`src/rtl/bky_shift_engine_pkg.sv`:
```
// Shared definitions for the Buckeye config-chain shift engine.
//   - default chain geometry (chip count, bits per chip, shift-clock divider)
//   - sequencer state encoding
//   - popcount helper used to size a shift sequence from the chip mask
package bky_shift_engine_pkg;

  localparam int NCHIP_DEF   = 6;
  localparam int BPC_DEF     = 48;
  localparam int CLK_DIV_DEF = 20;

  typedef enum logic [1:0] {
    ST_IDLE = 2'd0,
    ST_LO   = 2'd1,
    ST_HI   = 2'd2,
    ST_FIN  = 2'd3
  } state_t;

  // Masks wider than 32 chips are not expected on one chain.
  function automatic int popcount(input logic [31:0] v);
    int n;
    n = 0;
    for (int i = 0; i < 32; i++) begin
      if (v[i]) n++;
    end
    return n;
  endfunction

endpackage

```
`src/rtl/bky_shift_engine_if.sv`:
```
// Handshake and chip-pin bundle of the shift engine.
//   master : data source / chip side (drives start, abort, mask, din, drtn)
//   slave  : the shift engine (drives din_rd, dout, dout_vld, dsnd, bclk, busy, done)
interface bky_shift_engine_if import bky_shift_engine_pkg::*; #(parameter int NCHIP = NCHIP_DEF);

  logic             start;
  logic             abort;
  logic [NCHIP-1:0] mask;
  logic             din;
  logic             din_rd;
  logic             dout;
  logic             dout_vld;
  logic [NCHIP-1:0] drtn;
  logic [NCHIP-1:0] dsnd;
  logic [NCHIP-1:0] bclk;
  logic             busy;
  logic             done;

  modport master (
    output start, abort, mask, din, drtn,
    input  din_rd, dout, dout_vld, dsnd, bclk, busy, done
  );

  modport slave (
    input  start, abort, mask, din, drtn,
    output din_rd, dout, dout_vld, dsnd, bclk, busy, done
  );

endinterface

```
`src/rtl/bky_shift_engine_chain_mux.sv`:
```
// Combinational daisy-chain routing for the selected chips.
//   msk       : latched chip selection (never all-zero in use)
//   sdo       : serial bit currently presented by the engine
//   drtn      : per-chip serial return
//   dsnd      : per-chip serial input
//   chain_end : return of the highest selected chip
// The first selected chip takes sdo; each later selected chip takes the
// return of the selected chip below it. Unselected chips just see sdo
// (their BCLK is held low, so the value is harmless).
module bky_chain_mux import bky_shift_engine_pkg::*; #(
  parameter int NCHIP = NCHIP_DEF
) (
  input  logic [NCHIP-1:0] msk,
  input  logic             sdo,
  input  logic [NCHIP-1:0] drtn,
  output logic [NCHIP-1:0] dsnd,
  output logic             chain_end
);

  always_comb begin
    logic carry;
    carry = sdo;
    dsnd  = '0;
    for (int i = 0; i < NCHIP; i++) begin
      dsnd[i] = msk[i] ? carry : sdo;
      if (msk[i]) carry = drtn[i];
    end
    chain_end = carry;
  end

endmodule

```
`src/rtl/bky_shift_engine.sv`:
```
// Self-timed shift sequencer for a daisy chain of Buckeye amplifier config chips.
//   clk  : system clock
//   rst  : asynchronous, active-high reset
//   bus  : slave side of bky_shift_engine_if (start/abort/mask/din in,
//          din_rd/dout/dout_vld pull-and-return handshake, dsnd/bclk/drtn
//          chip pins, busy/done status)
// Each bit takes CLK_DIV cycles of BCLK low (DIN pulled on the first) and
// CLK_DIV cycles of BCLK high; the chain end is captured on the last high edge.
//
// state | meaning
// IDLE  | waiting for start; bclk low
// LO    | bclk low half-period; first cycle pulls the next DIN bit
// HI    | bclk high on selected chips; last cycle samples chain end
// FIN   | single cycle, done pulse, then back to IDLE
module bky_shift_engine import bky_shift_engine_pkg::*; #(
  parameter int NCHIP   = NCHIP_DEF,
  parameter int BPC     = BPC_DEF,
  parameter int CLK_DIV = CLK_DIV_DEF
) (
  input logic                    clk,
  input logic                    rst,
  bky_shift_engine_if.slave      bus
);

  localparam int CNT_W = $clog2(NCHIP * BPC + 1);
  localparam int DIV_W = $clog2(CLK_DIV);
  localparam logic [DIV_W-1:0] DIV_TOP  = DIV_W'(CLK_DIV - 1);
  localparam logic [NCHIP-1:0] ALL_ONES = '1;

  state_t           state, state_nxt;
  logic [DIV_W-1:0] div_cnt, div_nxt;
  logic [CNT_W-1:0] bit_cnt, bit_nxt, nbits;
  logic [NCHIP-1:0] msk_r, mask_eff, bclk_d;
  logic             sdo, chain_end;
  logic             accept, sample;
  logic             din_rd_d, dout_vld_d, busy_d, done_d;

  assign mask_eff = (bus.mask == '0) ? ALL_ONES : bus.mask;
  assign accept   = (state == ST_IDLE) && bus.start && !bus.abort;
  // Chain end is captured at the falling BCLK edge, before the chips shift.
  assign sample   = (state == ST_HI) && (div_cnt == '0) && !bus.abort;

  bky_chain_mux #(.NCHIP(NCHIP)) u_chain_mux (
    .msk       (msk_r),
    .sdo       (sdo),
    .drtn      (bus.drtn),
    .dsnd      (bus.dsnd),
    .chain_end (chain_end)
  );

  always_ff @(posedge clk or posedge rst) begin
    if (rst) begin
      state        <= ST_IDLE;
      div_cnt      <= '0;
      bit_cnt      <= '0;
      nbits        <= '0;
      msk_r        <= ALL_ONES;
      sdo          <= 1'b0;
      bus.din_rd   <= 1'b0;
      bus.dout     <= 1'b0;
      bus.dout_vld <= 1'b0;
      bus.bclk     <= '0;
      bus.busy     <= 1'b0;
      bus.done     <= 1'b0;
    end else begin
      state   <= state_nxt;
      div_cnt <= div_nxt;
      bit_cnt <= bit_nxt;
      if (accept) begin
        msk_r <= mask_eff;
        nbits <= CNT_W'(popcount(32'(mask_eff)) * BPC);
      end
      if (bus.din_rd) sdo <= bus.din;
      if (sample) bus.dout <= chain_end;
      bus.din_rd   <= din_rd_d;
      bus.dout_vld <= dout_vld_d;
      bus.bclk     <= bclk_d;
      bus.busy     <= busy_d;
      bus.done     <= done_d;
    end
  end

  always_comb begin
    state_nxt = state;
    div_nxt   = div_cnt;
    bit_nxt   = bit_cnt;
    if (bus.abort) begin
      state_nxt = ST_IDLE;
    end else begin
      case (state)
        ST_IDLE: begin
          if (bus.start) begin
            state_nxt = ST_LO;
            div_nxt   = DIV_TOP;
            bit_nxt   = '0;
          end
        end
        ST_LO: begin
          if (div_cnt == '0) begin
            state_nxt = ST_HI;
            div_nxt   = DIV_TOP;
          end else begin
            div_nxt = div_cnt - 1'b1;
          end
        end
        ST_HI: begin
          if (div_cnt == '0) begin
            bit_nxt   = bit_cnt + 1'b1;
            div_nxt   = DIV_TOP;
            state_nxt = (bit_nxt == nbits) ? ST_FIN : ST_LO;
          end else begin
            div_nxt = div_cnt - 1'b1;
          end
        end
        default: state_nxt = ST_IDLE;
      endcase
    end
  end

  // Outputs are decoded from the next state and registered, so bclk and the
  // strobes come straight from flops.
  always_comb begin
    din_rd_d   = (state_nxt == ST_LO) && (state != ST_LO);
    dout_vld_d = sample;
    busy_d     = (state_nxt != ST_IDLE);
    done_d     = (state_nxt == ST_FIN);
    bclk_d     = (state_nxt == ST_HI) ? msk_r : '0;
  end

endmodule

```
`src/flat_wrapper.sv`:
```
// flat-port wrapper written by rule: the top's interface ports become plain ports
module bky_shift_engine_flat import bky_shift_engine_pkg::*;
#(
  parameter int NCHIP   = NCHIP_DEF,
  parameter int BPC     = BPC_DEF,
  parameter int CLK_DIV = CLK_DIV_DEF
)
  (clk, rst, bus_start, bus_abort, bus_mask, bus_din, bus_drtn, bus_din_rd, bus_dout, bus_dout_vld, bus_dsnd, bus_bclk, bus_busy, bus_done);
  bky_shift_engine_if #(.NCHIP(NCHIP)) bus_i ();
  input logic clk;
  input logic rst;
  input wire logic [$bits(bus_i.start)-1:0] bus_start;
  input wire logic [$bits(bus_i.abort)-1:0] bus_abort;
  input wire logic [$bits(bus_i.mask)-1:0] bus_mask;
  input wire logic [$bits(bus_i.din)-1:0] bus_din;
  input wire logic [$bits(bus_i.drtn)-1:0] bus_drtn;
  output wire logic [$bits(bus_i.din_rd)-1:0] bus_din_rd;
  output wire logic [$bits(bus_i.dout)-1:0] bus_dout;
  output wire logic [$bits(bus_i.dout_vld)-1:0] bus_dout_vld;
  output wire logic [$bits(bus_i.dsnd)-1:0] bus_dsnd;
  output wire logic [$bits(bus_i.bclk)-1:0] bus_bclk;
  output wire logic [$bits(bus_i.busy)-1:0] bus_busy;
  output wire logic [$bits(bus_i.done)-1:0] bus_done;
  assign bus_i.start = bus_start;
  assign bus_i.abort = bus_abort;
  assign bus_i.mask = bus_mask;
  assign bus_i.din = bus_din;
  assign bus_i.drtn = bus_drtn;
  assign bus_din_rd = bus_i.din_rd;
  assign bus_dout = bus_i.dout;
  assign bus_dout_vld = bus_i.dout_vld;
  assign bus_dsnd = bus_i.dsnd;
  assign bus_bclk = bus_i.bclk;
  assign bus_busy = bus_i.busy;
  assign bus_done = bus_i.done;
  bky_shift_engine #(.NCHIP(NCHIP), .BPC(BPC), .CLK_DIV(CLK_DIV)) u_core (.clk(clk), .rst(rst), .bus(bus_i));
endmodule
```
`config.mk`:
```
export PLATFORM = ihp-sg13g2
export DESIGN_NAME = bky_shift_engine_flat
export DESIGN_NICKNAME = d
export VERILOG_FILES = /design/src/rtl/bky_shift_engine_pkg.sv /design/src/rtl/bky_shift_engine_if.sv /design/src/rtl/bky_shift_engine_chain_mux.sv /design/src/rtl/bky_shift_engine.sv /design/src/flat_wrapper.sv
export SDC_FILE = /design/constraint.sdc
export NUM_CORES = 1
export LEC_CHECK = 0
export ABC_CLOCK_PERIOD_IN_PS = 1650
export BUFFER_PORTS_ARGS = -buffer_cell sg13g2_buf_2
export CAP_MARGIN = 15
export CORE_ASPECT_RATIO = 0.6
export CORE_UTILIZATION = 25
export DETAILED_ROUTE_END_ITERATION = 16
export PLACE_DENSITY = 0.51
export SYNTH_ARGS = -nofsm -noshare
export SYNTH_HDL_FRONTEND = slang
export SYNTH_SLANG_ARGS = --single-unit
```
`constraint.sdc`:
```
create_clock -name clk -period 1.65 [get_ports clk]
set_input_delay 0.33 -clock clk [delete_from_list [all_inputs] [get_ports clk]]
set_output_delay 0.33 -clock clk [all_outputs]
set_load 0.02 [all_outputs]
```
`ihp-sg13g2_excerpts/config.mk`:
```
# From ihp-sg13g2/config.mk (excerpt)
# The design's config.mk overrides what is set with ?=.
export DONT_USE_CELLS += \
sg13g2_lgcp_1 \
sg13g2_sighold \
sg13g2_slgcp_1 \
sg13g2_dfrbp_2
export IO_PLACER_V ?= Metal2
export IO_PLACER_H ?= Metal3
export MIN_ROUTING_LAYER    ?= Metal2
export MAX_ROUTING_LAYER    ?= Metal5
```
`ihp-sg13g2_excerpts/tech.lef`:
```
# From ihp-sg13g2/lef/sg13g2_tech.lef (excerpt)
LAYER Metal2
  TYPE ROUTING ;
  DIRECTION VERTICAL ;
  PITCH 0.48 ;
  WIDTH 0.20 ;
END Metal2
LAYER Metal3
  TYPE ROUTING ;
  DIRECTION HORIZONTAL ;
  PITCH 0.42 ;
  WIDTH 0.20 ;
END Metal3
LAYER Metal4
  TYPE ROUTING ;
  DIRECTION VERTICAL ;
  PITCH 0.48 ;
  WIDTH 0.20 ;
END Metal4
LAYER Metal5
  TYPE ROUTING ;
  DIRECTION HORIZONTAL ;
  PITCH 0.42 ;
  WIDTH 0.20 ;
END Metal5
# From ihp-sg13g2/lef/sg13g2_stdcell.lef (excerpt)
SITE CoreSite
  CLASS CORE ;
  SIZE 0.48 BY 3.78 ;
END CoreSite
```
`ihp-sg13g2_excerpts/setRC.tcl`:
```
# From ihp-sg13g2/setRC.tcl (excerpt)
# kohm/um and pF/um, for estimates until the routed wires are extracted.
set_layer_rc -layer Metal2 -resistance 2.53519E-03 -capacitance 1.69121E-04
set_layer_rc -layer Metal3 -resistance 1.54329E-03 -capacitance 1.82832E-04
set_layer_rc -layer Metal4 -resistance 6.31424E-04 -capacitance 1.66454E-04
set_layer_rc -layer Metal5 -resistance 6.84051E-04 -capacitance 8.57431E-05
set_wire_rc -signal -resistance 2.07259E-03 -capacitance 1.73072E-04
set_wire_rc -clock -resistance 2.48603E-03 -capacitance 1.44812E-04
```
`ihp-sg13g2_excerpts/cells.lib`:
```
/* Excerpt of the cell library that the flow read, with its values unchanged. It holds, for a
   selection of cell families, the type with the most total area after synthesis (run 1). Some cells
   of the worst setup path after synthesis (run 1) are included. Some of that path's arcs have their
   delay table, with only the index points near the path's slews and loads. Of an arc's conditions,
   only those that set its delay on the path are kept. Everything else is left out. */
/* ihp-sg13g2/lib/sg13g2_stdcell_typ_1p20V_25C.lib */
library (sg13g2_stdcell_typ_1p20V_25C) {
  delay_model : table_lookup;
  capacitive_load_unit (1,pf);
  leakage_power_unit : "1pW";
  time_unit : "1ns";
  voltage_unit : "1V";
  input_threshold_pct_fall : 50;
  input_threshold_pct_rise : 50;
  nom_temperature : 25;
  nom_voltage : 1.2;
  output_threshold_pct_fall : 50;
  output_threshold_pct_rise : 50;
  slew_lower_threshold_pct_fall : 20;
  slew_lower_threshold_pct_rise : 20;
  slew_upper_threshold_pct_fall : 80;
  slew_upper_threshold_pct_rise : 80;
  operating_conditions (sg13g2_stdcell_typ_1p20V_25C) {
    process : 1;
    temperature : 25;
    voltage : 1.2;
  }
  lu_table_template (TIMING_DELAY_7x7ds1) {
    variable_1 : input_net_transition;
    variable_2 : total_output_net_capacitance;
  }
  cell (sg13g2_a21o_1) {
    area : 12.7008;
    cell_leakage_power : 158.296;
    pin (X) {
      direction : "output";
      function : "((A1*A2)+B1)";
      max_capacitance : 0.3;
    }
    pin (A1) {
      direction : "input";
      capacitance : 0.00271758;
      rise_capacitance : 0.00270998;
      fall_capacitance : 0.00272519;
    }
    pin (A2) {
      direction : "input";
      capacitance : 0.00280734;
      rise_capacitance : 0.00285139;
      fall_capacitance : 0.00276328;
    }
    pin (B1) {
      direction : "input";
      capacitance : 0.00263163;
      rise_capacitance : 0.00269596;
      fall_capacitance : 0.00256731;
    }
  }
  cell (sg13g2_a22oi_1) {
    area : 10.8486;
    pin (Y) {
      direction : "output";
      function : "!((A1*A2)+(B1*B2))";
      max_capacitance : 0.3;
      timing () {
        related_pin : "B1";
        timing_sense : negative_unate;
        timing_type : combinational;
        when : "(A1 * !A2)";
        cell_fall (TIMING_DELAY_7x7ds1) {
          index_1 ("0.0186, 0.0966");
          index_2 ("0.001, 0.0234");
          values ( \
            "0.0392895, 0.132523", \
            "0.0650739, 0.169775" \
          );
        }
      }
    }
    pin (A1) {
      direction : "input";
      capacitance : 0.00310361;
      rise_capacitance : 0.00308057;
      fall_capacitance : 0.00312665;
    }
    pin (A2) {
      direction : "input";
      capacitance : 0.00309569;
      rise_capacitance : 0.00314706;
      fall_capacitance : 0.00304433;
    }
    pin (B1) {
      direction : "input";
      capacitance : 0.00303787;
      rise_capacitance : 0.00317505;
      fall_capacitance : 0.0029007;
    }
    pin (B2) {
      direction : "input";
      capacitance : 0.00301539;
      rise_capacitance : 0.00307879;
      fall_capacitance : 0.002952;
    }
  }
  cell (sg13g2_dfrbpq_1) {
    area : 48.9888;
    cell_leakage_power : 510.516;
    pin (Q) {
      direction : "output";
      function : "IQ";
      max_capacitance : 0.3;
    }
    pin (CLK) {
      direction : "input";
      capacitance : 0.00276968;
      rise_capacitance : 0.00296935;
      fall_capacitance : 0.00253673;
    }
    pin (D) {
      direction : "input";
      capacitance : 0.00141962;
      rise_capacitance : 0.00140953;
      fall_capacitance : 0.00142972;
    }
    pin (RESET_B) {
      direction : "input";
      capacitance : 0.00508666;
      rise_capacitance : 0.00509659;
      fall_capacitance : 0.00507838;
    }
    ff (IQ,IQN) {
      clear : "RESET_B'";
      clocked_on : "CLK";
      next_state : "D";
    }
  }
  cell (sg13g2_mux2_1) {
    area : 18.144;
    cell_leakage_power : 246.339;
    pin (X) {
      direction : "output";
      function : "(!S*A0)+(S*A1)";
      max_capacitance : 0.3;
      timing () {
        related_pin : "A0";
        timing_sense : positive_unate;
        timing_type : combinational;
        cell_fall (TIMING_DELAY_7x7ds1) {
          index_1 ("0.0186, 0.0966");
          index_2 ("0.001, 0.0234");
          values ( \
            "0.0971854, 0.171616", \
            "0.128783, 0.204304" \
          );
        }
      }
      timing () {
        related_pin : "A1";
        timing_sense : positive_unate;
        timing_type : combinational;
        cell_fall (TIMING_DELAY_7x7ds1) {
          index_1 ("0.0186, 0.0966, 0.174");
          index_2 ("0.001, 0.0234");
          values ( \
            "0.0969935, 0.171768", \
            "0.128675, 0.204437", \
            "0.152699, 0.230586" \
          );
        }
      }
    }
    pin (A0) {
      direction : "input";
      capacitance : 0.00278055;
      rise_capacitance : 0.00282301;
      fall_capacitance : 0.00273808;
    }
    pin (A1) {
      direction : "input";
      capacitance : 0.00288461;
      rise_capacitance : 0.0029269;
      fall_capacitance : 0.00284232;
    }
    pin (S) {
      direction : "input";
      capacitance : 0.00505031;
      rise_capacitance : 0.00509659;
      fall_capacitance : 0.00500403;
    }
  }
  cell (sg13g2_nand2_1) {
    area : 7.2576;
    cell_leakage_power : 81.2456;
    pin (Y) {
      direction : "output";
      function : "!(A*B)";
      max_capacitance : 0.3;
      timing () {
        related_pin : "B";
        timing_sense : negative_unate;
        timing_type : combinational;
        cell_rise (TIMING_DELAY_7x7ds1) {
          index_1 ("0.0186, 0.0966");
          index_2 ("0.001, 0.0234");
          values ( \
            "0.0264791, 0.090237", \
            "0.0522366, 0.133473" \
          );
        }
      }
    }
    pin (A) {
      direction : "input";
      capacitance : 0.00288593;
      rise_capacitance : 0.00292764;
      fall_capacitance : 0.00284422;
    }
    pin (B) {
      direction : "input";
      capacitance : 0.00297812;
      rise_capacitance : 0.00309603;
      fall_capacitance : 0.0028602;
    }
  }
  cell (sg13g2_o21ai_1) {
    area : 9.072;
    cell_leakage_power : 126.64;
    pin (Y) {
      direction : "output";
      function : "!((A1+A2)*B1)";
      max_capacitance : 0.3;
    }
    pin (A1) {
      direction : "input";
      capacitance : 0.00337155;
      rise_capacitance : 0.00346418;
      fall_capacitance : 0.00327892;
    }
    pin (A2) {
      direction : "input";
      capacitance : 0.0033406;
      rise_capacitance : 0.00352754;
      fall_capacitance : 0.00315366;
    }
    pin (B1) {
      direction : "input";
      capacitance : 0.00320963;
      rise_capacitance : 0.00329962;
      fall_capacitance : 0.00311964;
    }
  }
}
```
**Word-level counts from Yosys, hierarchy flattened**

Index checks and enable logic that the tools add are counted.

- Register bits: 39
- Input port bits: 17
- Output and inout port bits: 17
- Logic and storage cells: 82

- $add $sub $neg: 7
- Multiply operators: 1
- Eq/ne operators: 9
- Multiplexer cells: 37
- Bitwise operators: 1
- Reductions and logical operators: 15

Operators with widths:

| cell | count |
|---|---|
| two-way mux 32 bit | 11 |
| adder 32 x 2 -> 32 bit (second input constant) | 5 |
| multiplier 32 x 3 -> 5 bit (second input constant) | 1 |
| two-way mux 9 bit | 2 |
| case mux 9 bit (2 select lines) | 1 |
| two-way mux 1 bit | 12 |
| two-way mux 6 bit | 2 |
| two-way mux 2 bit | 5 |
| two-way mux 5 bit | 2 |
| case mux 5 bit (2 select lines) | 1 |
| adder 9 x 1 -> 9 bit (second input constant) | 1 |
| equality test 9 bit | 1 |
| equality test 2 bit (second input constant) | 3 |
| zero test 6 bit | 1 |
| case mux 2 bit (3 select lines) | 1 |
| nonzero test 2 bit | 3 |
| logical AND 1 bit | 5 |
| zero test 5 bit | 1 |
| subtractor 5 x 1 -> 5 bit (second input constant) | 1 |
| equality test 2 x 1 -> 1 bit (second input constant) | 2 |
| != test 2 bit (second input constant) | 2 |
| AND reduction 4 bit | 1 |
| AND reduction 3 bit | 1 |
| zero test 2 bit | 1 |
| other kinds (4) | 4 |

**Logic depth before layout (Yosys ltp)**

Gate-level depths: netlist (run 1).

- Word-level depth: 20
- Mapped depth: 10
- Mapped depth without buffers: 8

**Hierarchy**

A second synthesis (run 1) with hierarchy kept.

- Cells, all modules: 269
- Area total of the unflattened synthesis: 4071.2 µm²

Modules (own cells, without submodules):

| module | instances | cells an instance | area an instance (µm²) | seq. area each (µm²) |
|---|---|---|---|---|
| bky_shift_engine | 1 | 238 | 3771.9 | 1910.6 |
| bky_chain_mux | 1 | 31 | 299.3 | 0.0 |

**Least setup slack after synthesis (run 1)**

OpenSTA, ideal clock, no wires.

- Path type: input to output
- Start: input bus_drtn[0]
- End: output bus_dsnd[5]
- Arrival time: 0.971 ns
- Data required time: 1.320 ns
- Setup slack: 0.349 ns
- Stages: 6
- Buffers on the path: 0
- Cells stage by stage: mux2_1 mux2_1 mux2_1 mux2_1 nand2_1 a22oi_1

- Word-level cells in the longest chain between the ends: 6

Ends and longest elaborated chain:

| element | line | RTL |
|---|---|---|
| start, declared | flat_wrapper.sv:16 | `input wire logic [$bits(bus_i.drtn)-1:0] bus_drtn;` |
| two-way mux 1 bit (5 in series) | bky_shift_engine_chain_mux.sv:26 | `if (msk[i]) carry = drtn[i];` |
| two-way mux 1 bit | bky_shift_engine_chain_mux.sv:25 | `dsnd[i] = msk[i] ? carry : sdo;` |
| end, declared | flat_wrapper.sv:20 | `output wire logic [$bits(bus_i.dsnd)-1:0] bus_dsnd;` |

Every way passes these cells.

**Final worst setup path (run 1)**

- Start: register u_core.msk_r[0]
- End: output bus_dsnd[5]

- Word-level cells in the longest chain between the ends: 6

Ends and longest elaborated chain:

| element | line | RTL |
|---|---|---|
| start, declared | bky_shift_engine.sv:33 | `logic [NCHIP-1:0] msk_r, mask_eff, bclk_d;` |
| start signal, assigned | bky_shift_engine.sv:70 | `msk_r <= mask_eff;` |
| two-way mux 1 bit (5 in series) | bky_shift_engine_chain_mux.sv:26 |  |
| two-way mux 1 bit | bky_shift_engine_chain_mux.sv:25 |  |

Every way passes these cells.

**Cells and area after synthesis (run 1), for the excerpt's cell types**

Cells by type:

| cell type | count | area (µm²) |
|---|---|---|
| dfrbpq_1 | 39 | 1910.6 |
| o21ai_1 | 32 | 290.3 |
| a21o_1 | 13 | 165.1 |
| mux2_1 | 9 | 163.3 |
| nand2_1 | 20 | 145.2 |
| a22oi_1 | 2 | 21.7 |
| types not in the excerpt (29) | 138 | 1378.9 |
| all cells | 253 | 4075.1 |

**Worst setup path after synthesis (run 1), arc by arc**

OpenSTA, ideal clock, no wires.

- Path type: input to output
- Arrival at the input port: 0.3300 ns

Arc by arc:

| cell type | timing arc | edge in and out | slew at the input (ns) | load (pF) | cell delay (ns) |
|---|---|---|---|---|---|
| mux2_1 | A0 to X | fall to fall | 0.0000 | 0.0028 | 0.0958 |
| mux2_1 | A1 to X | fall to fall | 0.0353 | 0.0056 | 0.1191 |
| mux2_1 | A1 to X | fall to fall | 0.0428 | 0.0057 | 0.1225 |
| mux2_1 | A1 to X | fall to fall | 0.0432 | 0.0057 | 0.1228 |
| nand2_1 | B to Y | fall to rise | 0.0433 | 0.0064 | 0.0512 |
| a22oi_1 | B1 to Y | rise to fall | 0.0436 | 0.0200 | 0.1297 |

- Arrival time: 0.9712 ns
- Data required time: 1.3200 ns
- Setup slack: 0.3488 ns

==> impl_metrics.py, run 1 <==
metrics = {
    "status": {
        "status": "complete, no violations",
    },
    "route": {
        "vias": 1937,
        "viasPerCell": 6.33,
        "wl_per_cell_um": 26.0,
        "wl_mm": 7.95,
        "drt_iter0_drc": 70,
        "dr_wl_metal4_um": 19,
        "drc": 0,
        "first_pass_iters": 4,
        "drt-metal2-wl_mm": 3.43,
        "ant_nets": 0,
        "wl_metal3_mm": 4.49,
    },
    "global_routing": {
        "gr-usage-all-layers": 0.0428,
        "grt_pass1_vias": 2098,
        "grt_pass1_wl_mm": 12.9,
        "grt_max_degree": 9,
        "grt-ovfl-total": 0,
        "antenna_found_initial": 0,
    },
    "cells_and_area": {
        "n_antenna_cell": 0,
        "final_nets": 324,
        "regArea_um2": 1910,
        "final_common_cell": "dfrbpq_1",
        "syn2layout_area_growth_pct": 13.8,
        "multi_input_area_um2": 1950,
        "fin_cells": 306,
        "drive_gt1_frac": 0.173,
        "final_cell_mix": "dfrbpq_1 (38), buf_2 (36), o21ai_1 (32), buf_1 (21), nand2_1 (20)",
        "num-fill-cells": 1061,
    },
    "timing": {
        "skew_ns": 0.00289,
        "finalMaxSlewViolations": 0,
        "max_freq_mhz": 652,
        "hold_viol_final": 0,
        "drv_fanout": 0,
        "relSlewSlack": 0.863,
        "finalCritPeriodShare": 0.930,
        "rsz0062_at_grt": "no",
        "tightest_slew_ns": 0.344,
        "tns_ns": 0,
        "layout_min_cycle_time_ns": 1.53,
        "setup_viol": 0,
    },
    "floorplan": {
        "dieHeight_um": 134,
        "die-area_um2": 26800,
        "dieWidth_um": 200,
        "initial_core_util": 0.263,
        "num_rows": 25,
        "taps": 0,
        "io_pins": 34,
        "core_area_um2": 15500,
    },
    "critical_path": {
        "critPathMaxStageDelay_ns": 0.20,
        "path_depth": 7,
        "rr_worst_depth": 7,
        "critPathLaunchType": "register",
        "critical_path.slowest_cell": "dfrbpq_2",
        "crit_family": "multiplexers",
        "cp.required_ns": 1.32,
        "crit_buf_inv": 1,
        "end_kind": "primary output",
        "cp_max_fo": 4,
        "cpMostUsedCell": "mux2_1",
        "arrival_ns": 1.20,
        "critical_path_class": "register to primary output",
        "crit_chain": "mux2_1, mux2_1, mux2_1, mux2_1, nand2_1, a22oi_1, buf_2",
    },
    "pwr": {
        "p_per_area_nw_per_um2": 531,
        "p_clk_frac": 0.266,
        "seq_power_share": 0.592,
        "power.share.combinational": 0.141,
        "swShare": 0.199,
        "internal-power_mw": 1.97,
        "p_total_mw": 2.47,
        "irDropWorstVdd_uv": 25600,
        "switchingPower_uw": 491,
        "p_leak_nw": 697,
    },
    "yosys": {
        "synth.cell_area_um2": 4080,
        "synth-seq-area-share": 0.469,
        "ys_top_cells_by_area": "dfrbpq_1 (47%), o21ai_1 (7.1%), a21o_1 (4.1%)",
        "ys_types": 35,
        "synthFlopType": "dfrbpq_1",
        "avgSynthCellArea_um2": 16.1,
        "syn_inst": 253,
        "synth_top_area_cell": "dfrbpq_1",
        "yosys_warnings": 1,
        "syn-num-nets": 270,
        "synth_top_area_frac": 0.469,
        "synth-seq-cells": 39,
    },
    "placement": {
        "dp.final_hpwl_mm": 6.28,
        "port_buffers": 33,
        "placedCellCount": 296,
        "finalWeightedCongestion": 0.553,
    },
    "cts": {
        "cts.reportedPaths.clkPinSlew_ns": 0.03,
        "htreeDepth": 3,
        "cts_tree": "built",
        "clkSinkCount": 39,
        "clock_latency_ns": 0.17,
        "numCtsBuffers": 9,
        "clock_path_buffers": 2,
        "cts-hold-fix-buffers": 0,
        "clk_root_buffer_cell": "buf_8",
    },
    "min_path": {
        "min_path_cells": 1,
        "hp-class": "register to register",
    },
    "flow_run": {
        "max-cap-violations": 0,
    },
}
-- worst reg2reg max path: stages (launching register included) --
cell and delay (ns):
dfrbpq_1 0.25, and4_1 0.26, and3_1 0.23, o21ai_1 0.07, a21o_1 0.12, nor2b_2 0.11, buf_1 0.11, nor4_1 0.14
-- per-layer routing --
metal | track usage | up-vias | part of all wire
Metal5 | 0 | - | 0
Metal4 | 0 | 0 | 0.0024
Metal3 | 0.0890 | 10 | 0.57
Metal2 | 0.0804 | 892 | 0.43
Metal1 | - | 1035 | -
-- state kept, by name, summed over array words and instances (netlist names), 2 cells and up --
register         flops
u_core.state         2
u_core.nbits         5
u_core.div_cnt       5
u_core.bit_cnt       9
u_core.msk_r         6
u_core.bus.bclk      6
-- kinds of logic after synthesis --
logic type / Yosys count / synth area share
and+or+nand+nor: 103 / 0.239
AOI/OAI and AO/OA: 65 / 0.160
DFF: 39 / 0.469
buffers and inverters: 26 / 0.0516
xor gates and xnor gates: 10 / 0.0356
muxes: 10 / 0.0450
-- power by group through the flow --
stage          Combinational [mW]  Clock (mW)  Sequential (mW)
2_1_floorplan               0.257           0             1.45
3_3_place_gp                0.344           0             1.47
3_5_place_dp                0.348           0             1.47
4_1_cts                     0.350       0.670             1.46
5_1_grt                     0.388       0.712             1.47
6_report                    0.349       0.657             1.46
-- stage by stage --
step	setup WS (ns)	utilization	cell area, um^2	hold slack [ns]
floorplan	0.349	-	4080	0.268
global placement	0.200	0.285	4420	0.288
detailed placement	0.162	0.285	4420	0.291
CTS	0.0704	0.299	4640	0.299
global route	0.0297	0.299	4640	0.313
finish	0.116	0.299	4640	0.299
-- timing repair --
action / in CTS / in global routing
gates resized for setup: 0 / 1
setup buffers: 0 / 0
setup endpoints to repair: 0 / 1
-- final cells by class --
class / instances / area share
flip-flops and latches: 39 / 0.412
clock buffers: 9 / 0.0458
clock inverters: 1 / 0.00117
multi-input cells: 188 / 0.421
repair buffers: 58 / 0.106
inverters: 11 / 0.0133
-- worst paths after layout --
check                             startpoint                  to  slack [ns]
setup / recovery             u_core.msk_r[0]         bus_dsnd[5]        0.12
hold / removal               u_core.msk_r[0]  u_core.bus.bclk[0]        0.30
setup reg to reg           u_core.bit_cnt[0]  u_core.bus.bclk[0]        0.20
hold reg to reg              u_core.msk_r[0]  u_core.bus.bclk[0]        0.30
max in group asynchronous                rst  u_core.bus.bclk[2]        0.78
min in group asynchronous                rst   u_core.bit_cnt[3]        0.51
-- synthesized netlist by cell type (all sizes together) (7+ instances only) --
master and number:
a21o 13, a21oi 16, buf 15, dfrbpq 39, inv 11, mux2 10
nand2 20, nand3 9, nor2 15, nor2b 8, nor3 14, nor4 7
o21ai 32, xnor2 7
(Power assumes the default switching activity.)
==> run 2, diff against run 1 <==
--- a/config.mk
+++ b/config.mk
@@ -5,13 +5,14 @@
 export SDC_FILE = /design/constraint.sdc
 export NUM_CORES = 1
 export LEC_CHECK = 0
+export ABC_AREA = 1
 export ABC_CLOCK_PERIOD_IN_PS = 1650
 export BUFFER_PORTS_ARGS = -buffer_cell sg13g2_buf_2
 export CAP_MARGIN = 15
 export CORE_ASPECT_RATIO = 0.6
 export CORE_UTILIZATION = 25
 export DETAILED_ROUTE_END_ITERATION = 16
-export PLACE_DENSITY = 0.51
+export PLACE_DENSITY = 0.52
 export SYNTH_ARGS = -nofsm -noshare
 export SYNTH_HDL_FRONTEND = slang
 export SYNTH_SLANG_ARGS = --single-unit
==> impl_metrics.py, run 2 <==
metrics = {
    "global_routing": {
        "grt_max_degree": 9,
        "antenna_found_initial": 0,
        "gr-usage-all-layers": 0.0383,
        "grt_pass1_wl_mm": 10.7,
        "grt_pass1_vias": 1813,
        "grt-ovfl-total": 0,
    },
    "timing": {
        "setup_viol": 0,
        "drv_fanout": 0,
        "layout_min_cycle_time_ns": 1.55,
        "max_freq_mhz": 647,
        "rsz0062_at_grt": "yes",
        "worst_slack_ns": 0.104,
        "finalMaxSlewViolations": 0,
        "finalCritPeriodShare": 0.937,
        "hold_ws_ns": 0.271,
        "relSlewSlack": 0.903,
        "skew_ns": 0.00289,
        "tightest_slew_ns": 0.242,
        "hold_viol_final": 0,
    },
    "cells_and_area": {
        "num-fill-cells": 955,
        "largest_reg_flops": 9,
        "multi_input_area_um2": 1570,
        "regArea_um2": 1910,
        "n_antenna_cell": 0,
        "syn2layout_area_growth_pct": 17.4,
        "largestRegisters": "u_core.bit_cnt: 9 flops, u_core.bus.bclk: 6 flops, u_core.msk_r: 6 flops",
        "final_core_util": 0.306,
        "final_common_cell": "dfrbpq_1",
        "final_area_um2": 4340,
        "final_nets": 324,
        "top_register": "u_core.bit_cnt",
        "drive_gt1_frac": 0.242,
        "final_cell_mix": "dfrbpq_1 (37), inv_1 (36), nand2_1 (36), buf_2 (36), nor2_1 (29)",
    },
    "critical_path": {
        "critical_path.slowest_cell": "mux2_1",
        "worstSetupStartpoint": "bus_drtn[0]",
        "regToRegStartpoint": "u_core.bit_cnt[1]",
        "timing.rr.end": "u_core.bus.bclk[4]",
        "cp_max_fo": 2,
        "crit_chain": "buf_2, o21ai_1, nand2_1, o21ai_1, a21oi_2, nor2_2, nor2b_2, mux2_1, nand2_2, o21ai_1, buf_2",
        "end_kind": "primary output",
        "critPathLaunchType": "input pin",
        "cp.required_ns": 1.32,
        "critPathMaxStageDelay_ns": 0.13,
        "arrival_ns": 1.22,
        "crit_family": "compound AO/OA/AOI/OAI gates",
        "critical_path_class": "input pin to primary output",
        "crit_buf_inv": 2,
        "cpMostUsedCell": "o21ai_1",
        "ff2ff_setup_slack_ns": 0.16,
        "worstSetupEndpoint": "bus_dsnd[5]",
        "path_depth": 11,
        "rr_worst_depth": 10,
    },
    "yosys": {
        "synth-seq-cells": 39,
        "synthFlopType": "dfrbpq_1",
        "yosys-mux-area-fraction": 0.00491,
        "synth_simple_gate_area_frac": 0.257,
        "avgSynthCellArea_um2": 14.8,
        "synth_top_area_frac": 0.517,
        "synth_top_area_cell": "dfrbpq_1",
        "synth_xor_xnor_area_share": 0.0314,
        "synth.cell_area_um2": 3700,
        "ys_types": 30,
        "ys_top_cells_by_area": "dfrbpq_1 (52%), nand2_1 (7.7%), nor2_1 (5.9%)",
        "synth-seq-area-share": 0.517,
        "syn-num-nets": 266,
        "yosys-top-cells-count": "dfrbpq_1 (39), nand2_1 (39), inv_1 (36)",
        "syn_inst": 249,
        "synth_comb_area_leader": "simple AND/OR/NAND/NOR gates",
        "yosys_warnings": 1,
        "synth_compound_area_frac": 0.125,
    },
    "cts": {
        "cts_tree": "built",
        "numCtsBuffers": 9,
        "clk_root_buffer_cell": "buf_8",
        "htreeDepth": 3,
        "clock_path_buffers": 2,
        "clkSinkCount": 39,
        "cts.reportedPaths.clkPinSlew_ns": 0.03,
        "cts-hold-fix-buffers": 0,
        "clock_latency_ns": 0.17,
    },
    "route": {
        "first_pass_iters": 4,
        "drc": 0,
        "wl_per_cell_um": 21.7,
        "drt_iter0_drc": 42,
        "wl_mm": 6.64,
        "ant_nets": 0,
        "vias": 1713,
        "viasPerCell": 5.60,
    },
    "floorplan": {
        "num_rows": 24,
        "core_area_um2": 14200,
        "dieHeight_um": 129,
        "initial_core_util": 0.260,
        "die-area_um2": 24800,
        "taps": 0,
        "io_pins": 34,
        "dieWidth_um": 192,
    },
    "placement": {
        "placed_area_um2": 4050,
        "finalWeightedCongestion": 0.438,
        "dp.final_hpwl_mm": 5.36,
        "port_buffers": 33,
        "dpl_worst_slack_ns": 0.0301,
    },
    "flow_run": {
        "max-cap-violations": 0,
    },
    "pwr": {
        "power.share.combinational": 0.142,
        "irDropWorstVdd_uv": 3840,
        "p_clk_frac": 0.262,
        "seq_power_share": 0.595,
        "p_total_mw": 2.46,
        "switchingPower_uw": 499,
        "p_leak_nw": 634,
        "swShare": 0.203,
        "internal-power_mw": 1.96,
        "p_per_area_nw_per_um2": 566,
    },
    "status": {
        "status": "complete, no violations",
    },
    "min_path": {
        "hp-class": "register to register",
    },
}
## run 2: changes by cell type in the layout (fill, tap and decap cells not counted), sizes merged, moves of 8 or more
cell and change:
nor2 +21, a21oi +8, buf -8, mux2 -9, nor3 -11, a21o -10
inv +27, nand2 +25, o21ai -13
## run 2: worst min path at each step
stage	startpoint	end	slack [ns]	cells after the start
6_report	u_core.msk_r[3]	u_core.bus.bclk[3]	0.27	1
5_1_grt	u_core.msk_r[3]	u_core.bus.bclk[3]	0.30	1
4_1_cts	u_core.msk_r[3]	u_core.bus.bclk[3]	0.27	1
3_5_place_dp	u_core.msk_r[3]	u_core.bus.bclk[3]	0.27	1
3_3_place_gp	u_core.msk_r[3]	u_core.bus.bclk[3]	0.26	1
2_1_floorplan	u_core.msk_r[3]	u_core.bus.bclk[3]	0.24	1
## run 2: power groups by stage
stage               clock network (mW)  registers (mW)  logic [mW]
global route                     0.694            1.47       0.400
global placement                     0            1.47       0.329
CTS                              0.655            1.46       0.332
finish                           0.644            1.46       0.350
detailed placement                   0            1.47       0.330
floorplan                            0            1.46       0.226
## run 2: routing by layer
layer | track usage | wire [um]
Metal4 | 0 | 45
Metal2 | 0.0774 | 3030
Metal5 | 0 | 0
Metal3 | 0.0754 | 3570
## run 2: repair_timing
item	CTS	global route
endpoints found under the setup margin	0	8
setup buffers	0	6
resized for setup	0	9
## run 2: layout make-up
cell class / instances / area share
multi-input combinational: 169 / 0.361
clock inverter: 1 / 0.00125
inverter: 38 / 0.0489
clock buffer: 9 / 0.0489
sequential: 39 / 0.441
timing repair buffer: 50 / 0.0987
## run 2: worst register-to-register path, delay by kind of cell, from the launching register on
family | cells | stage delay [ns]
XOR/XNOR | 2 | 0.25
flip-flops | 1 | 0.20
AO/OA/AOI/OAI | 1 | 0.11
AND/OR/NAND/NOR | 7 | 0.80
## run 2: cell families (layout without fill, tap and decap cells)
| family | Yosys count | in the layout |
|---|---|---|
| and+or+nand+nor | 112 | 112 |
| AOI/OAI and AO/OA | 48 | 48 |
| buffers and inverters | 41 | 98 |
| DFF | 39 | 39 |
| xor gates and xnor gates | 8 | 8 |
| muxes | 1 | 1 |
## run 2: through the flow
step                      std cells  TNS [ns]
after CTS                       300         0
after global routing            306   -0.0934
after detailed placement        290         0
after global placement          290         0
after floorplan                 249         0
final                           306         0
==> run 3, diff against run 2 <==
--- a/config.mk
+++ b/config.mk
@@ -6,7 +6,7 @@
 export NUM_CORES = 1
 export LEC_CHECK = 0
 export ABC_AREA = 1
-export ABC_CLOCK_PERIOD_IN_PS = 1650
+export ABC_CLOCK_PERIOD_IN_PS = 1900
 export BUFFER_PORTS_ARGS = -buffer_cell sg13g2_buf_2
 export CAP_MARGIN = 15
 export CORE_ASPECT_RATIO = 0.6
==> constraint.sdc (replaced) <==
create_clock -name clk -period 1.9 [get_ports clk]
set_input_delay 0.38 -clock clk [delete_from_list [all_inputs] [get_ports clk]]
set_output_delay 0.38 -clock clk [all_outputs]
set_load 0.02 [all_outputs]
==> impl_metrics.py, run 3 (synthesized netlist as in run 2, its figures left out) <==
metrics = {
    "status": {
        "status": "complete, no violations",
    },
    "pwr": {
        "p_per_area_nw_per_um2": 496,
        "irDropWorstVdd_uv": 3640,
        "p_total_mw": 2.11,
        "p_leak_nw": 636,
    },
    "placement": {
        "placedCellCount": 287,
        "port_buffers": 33,
        "finalWeightedCongestion": 0.438,
        "dp.final_hpwl_mm": 5.26,
        "dpl_worst_slack_ns": 0.161,
    },
    "timing": {
        "tns_ns": 0,
        "tightest_slew_ns": 0.235,
        "drv_fanout": 0,
        "relSlewSlack": 0.906,
        "setup_viol": 0,
        "layout_min_cycle_time_ns": 1.69,
        "finalCritPeriodShare": 0.891,
        "hold_ws_ns": 0.265,
        "skew_ns": 0.00260,
        "worst_slack_ns": 0.208,
        "hold_viol_final": 0,
        "finalMaxSlewViolations": 0,
        "max_freq_mhz": 591,
        "rsz0062_at_grt": "no",
    },
    "route": {
        "vias": 1717,
        "viasPerCell": 5.78,
        "drc": 0,
        "wl_per_cell_um": 22.2,
        "ant_nets": 0,
        "first_pass_iters": 4,
        "wl_mm": 6.60,
        "drt_iter0_drc": 90,
    },
    "cts": {
        "cts-resized-gates": 0,
        "cts_tree": "built",
        "cts.reportedPaths.clkPinSlew_ns": 0.03,
        "clk_root_buffer_cell": "buf_8",
        "clkSinkCount": 39,
        "postCtsSetupRepairBufs": 0,
        "cts-hold-fix-buffers": 0,
        "clock_latency_ns": 0.17,
        "numCtsBuffers": 9,
        "htreeDepth": 3,
        "clock_path_buffers": 2,
    },
    "cells_and_area": {
        "largest_reg_flops": 9,
        "largestRegisters": "u_core.bit_cnt: 9 flops, u_core.bus.bclk: 6 flops, u_core.msk_r: 6 flops",
        "final_nets": 315,
        "multi_input_area_um2": 1540,
        "regArea_um2": 1910,
        "final_cell_mix": "nand2_1 (39), dfrbpq_1 (39), inv_1 (37), buf_2 (34), nor2_1 (30)",
        "top_register": "u_core.bit_cnt",
        "drive_gt1_frac": 0.212,
        "syn2layout_area_growth_pct": 14.8,
        "n_antenna_cell": 0,
        "fin_cells": 297,
        "num-fill-cells": 973,
    },
    "critical_path": {
        "end_kind": "primary output",
        "critical_path_class": "register to primary output",
        "arrival_ns": 1.31,
        "critPathMaxStageDelay_ns": 0.20,
        "cp.required_ns": 1.52,
        "critical_path.slowest_cell": "dfrbpq_1",
        "cp_max_fo": 5,
        "crit_chain": "inv_1, nand2_1, o21ai_1, nand2_1, o21ai_1, a21oi_1, nor2_1, nor2b_1, mux2_1, nand2_1, o21ai_1, buf_2",
        "critPathLaunchType": "register",
    },
    "min_path": {
        "hp-class": "register to register",
    },
    "global_routing": {
        "grt_pass1_vias": 1778,
        "antenna_found_initial": 0,
        "gr-usage-all-layers": 0.0381,
        "grt_max_degree": 9,
        "grt_pass1_wl_mm": 10.6,
        "grt-ovfl-total": 0,
    },
    "floorplan": {
        "taps": 0,
        "core_area_um2": 14200,
        "dieHeight_um": 129,
        "io_pins": 34,
        "die-area_um2": 24800,
        "num_rows": 24,
        "initial_core_util": 0.260,
        "dieWidth_um": 192,
    },
    "flow_run": {
        "max-cap-violations": 0,
    },
}
## run 3: layer usage
layer	vias to the layer above	GRT usage	wire length [um]
Metal5	-	0	0
Metal1	930	-	-
Metal2	774	0.0757	2940
Metal3	13	0.0761	3620
Metal4	0	0	35
## run 3: worst paths after layout
check,startpoint,end,slack (ns),cells after the start
worst min-delay path,u_core.msk_r[3],u_core.bus.bclk[3],0.27,1
worst max-delay path,u_core.sdo,bus_dsnd[5],0.21,12
worst min register to register,u_core.msk_r[3],u_core.bus.bclk[3],0.27,1
min in group asynchronous,rst,u_core.state[0],0.53,2
worst max register to register,u_core.bit_cnt[0],u_core.bus.bclk[5],0.30,10
max in group asynchronous,rst,u_core.bit_cnt[1],0.93,4
## run 3: power breakdown
group / internal (mW) / switching [mW]
Combinational: 0.114 / 0.165
Sequential: 1.22 / 0.0466
Clock: 0.349 / 0.210
## run 3: critical path: cells and delay by family (launching register included)
kind                   cells  cell delay, ns
and+or+nand+nor            5            0.32
AOI/OAI and AO/OA          4            0.29
buffers and inverters      2            0.21
DFF                        1            0.20
muxes                      1            0.13
## run 3: area by class of cell
cell class | count | share of cell area
timing repair buffer | 41 | 0.0847
clock inverter | 1 | 0.00128
multi-input combinational | 169 | 0.364
inverter | 38 | 0.0496
sequential | 39 | 0.450
clock buffer | 9 | 0.0500
## run 3: metrics by stage
step	cell area (um^2)	util
2_1_floorplan	3700	-
3_3_place_gp	4020	0.283
3_5_place_dp	4020	0.283
4_1_cts	4240	0.299
5_1_grt	4240	0.299
6_report	4240	0.299
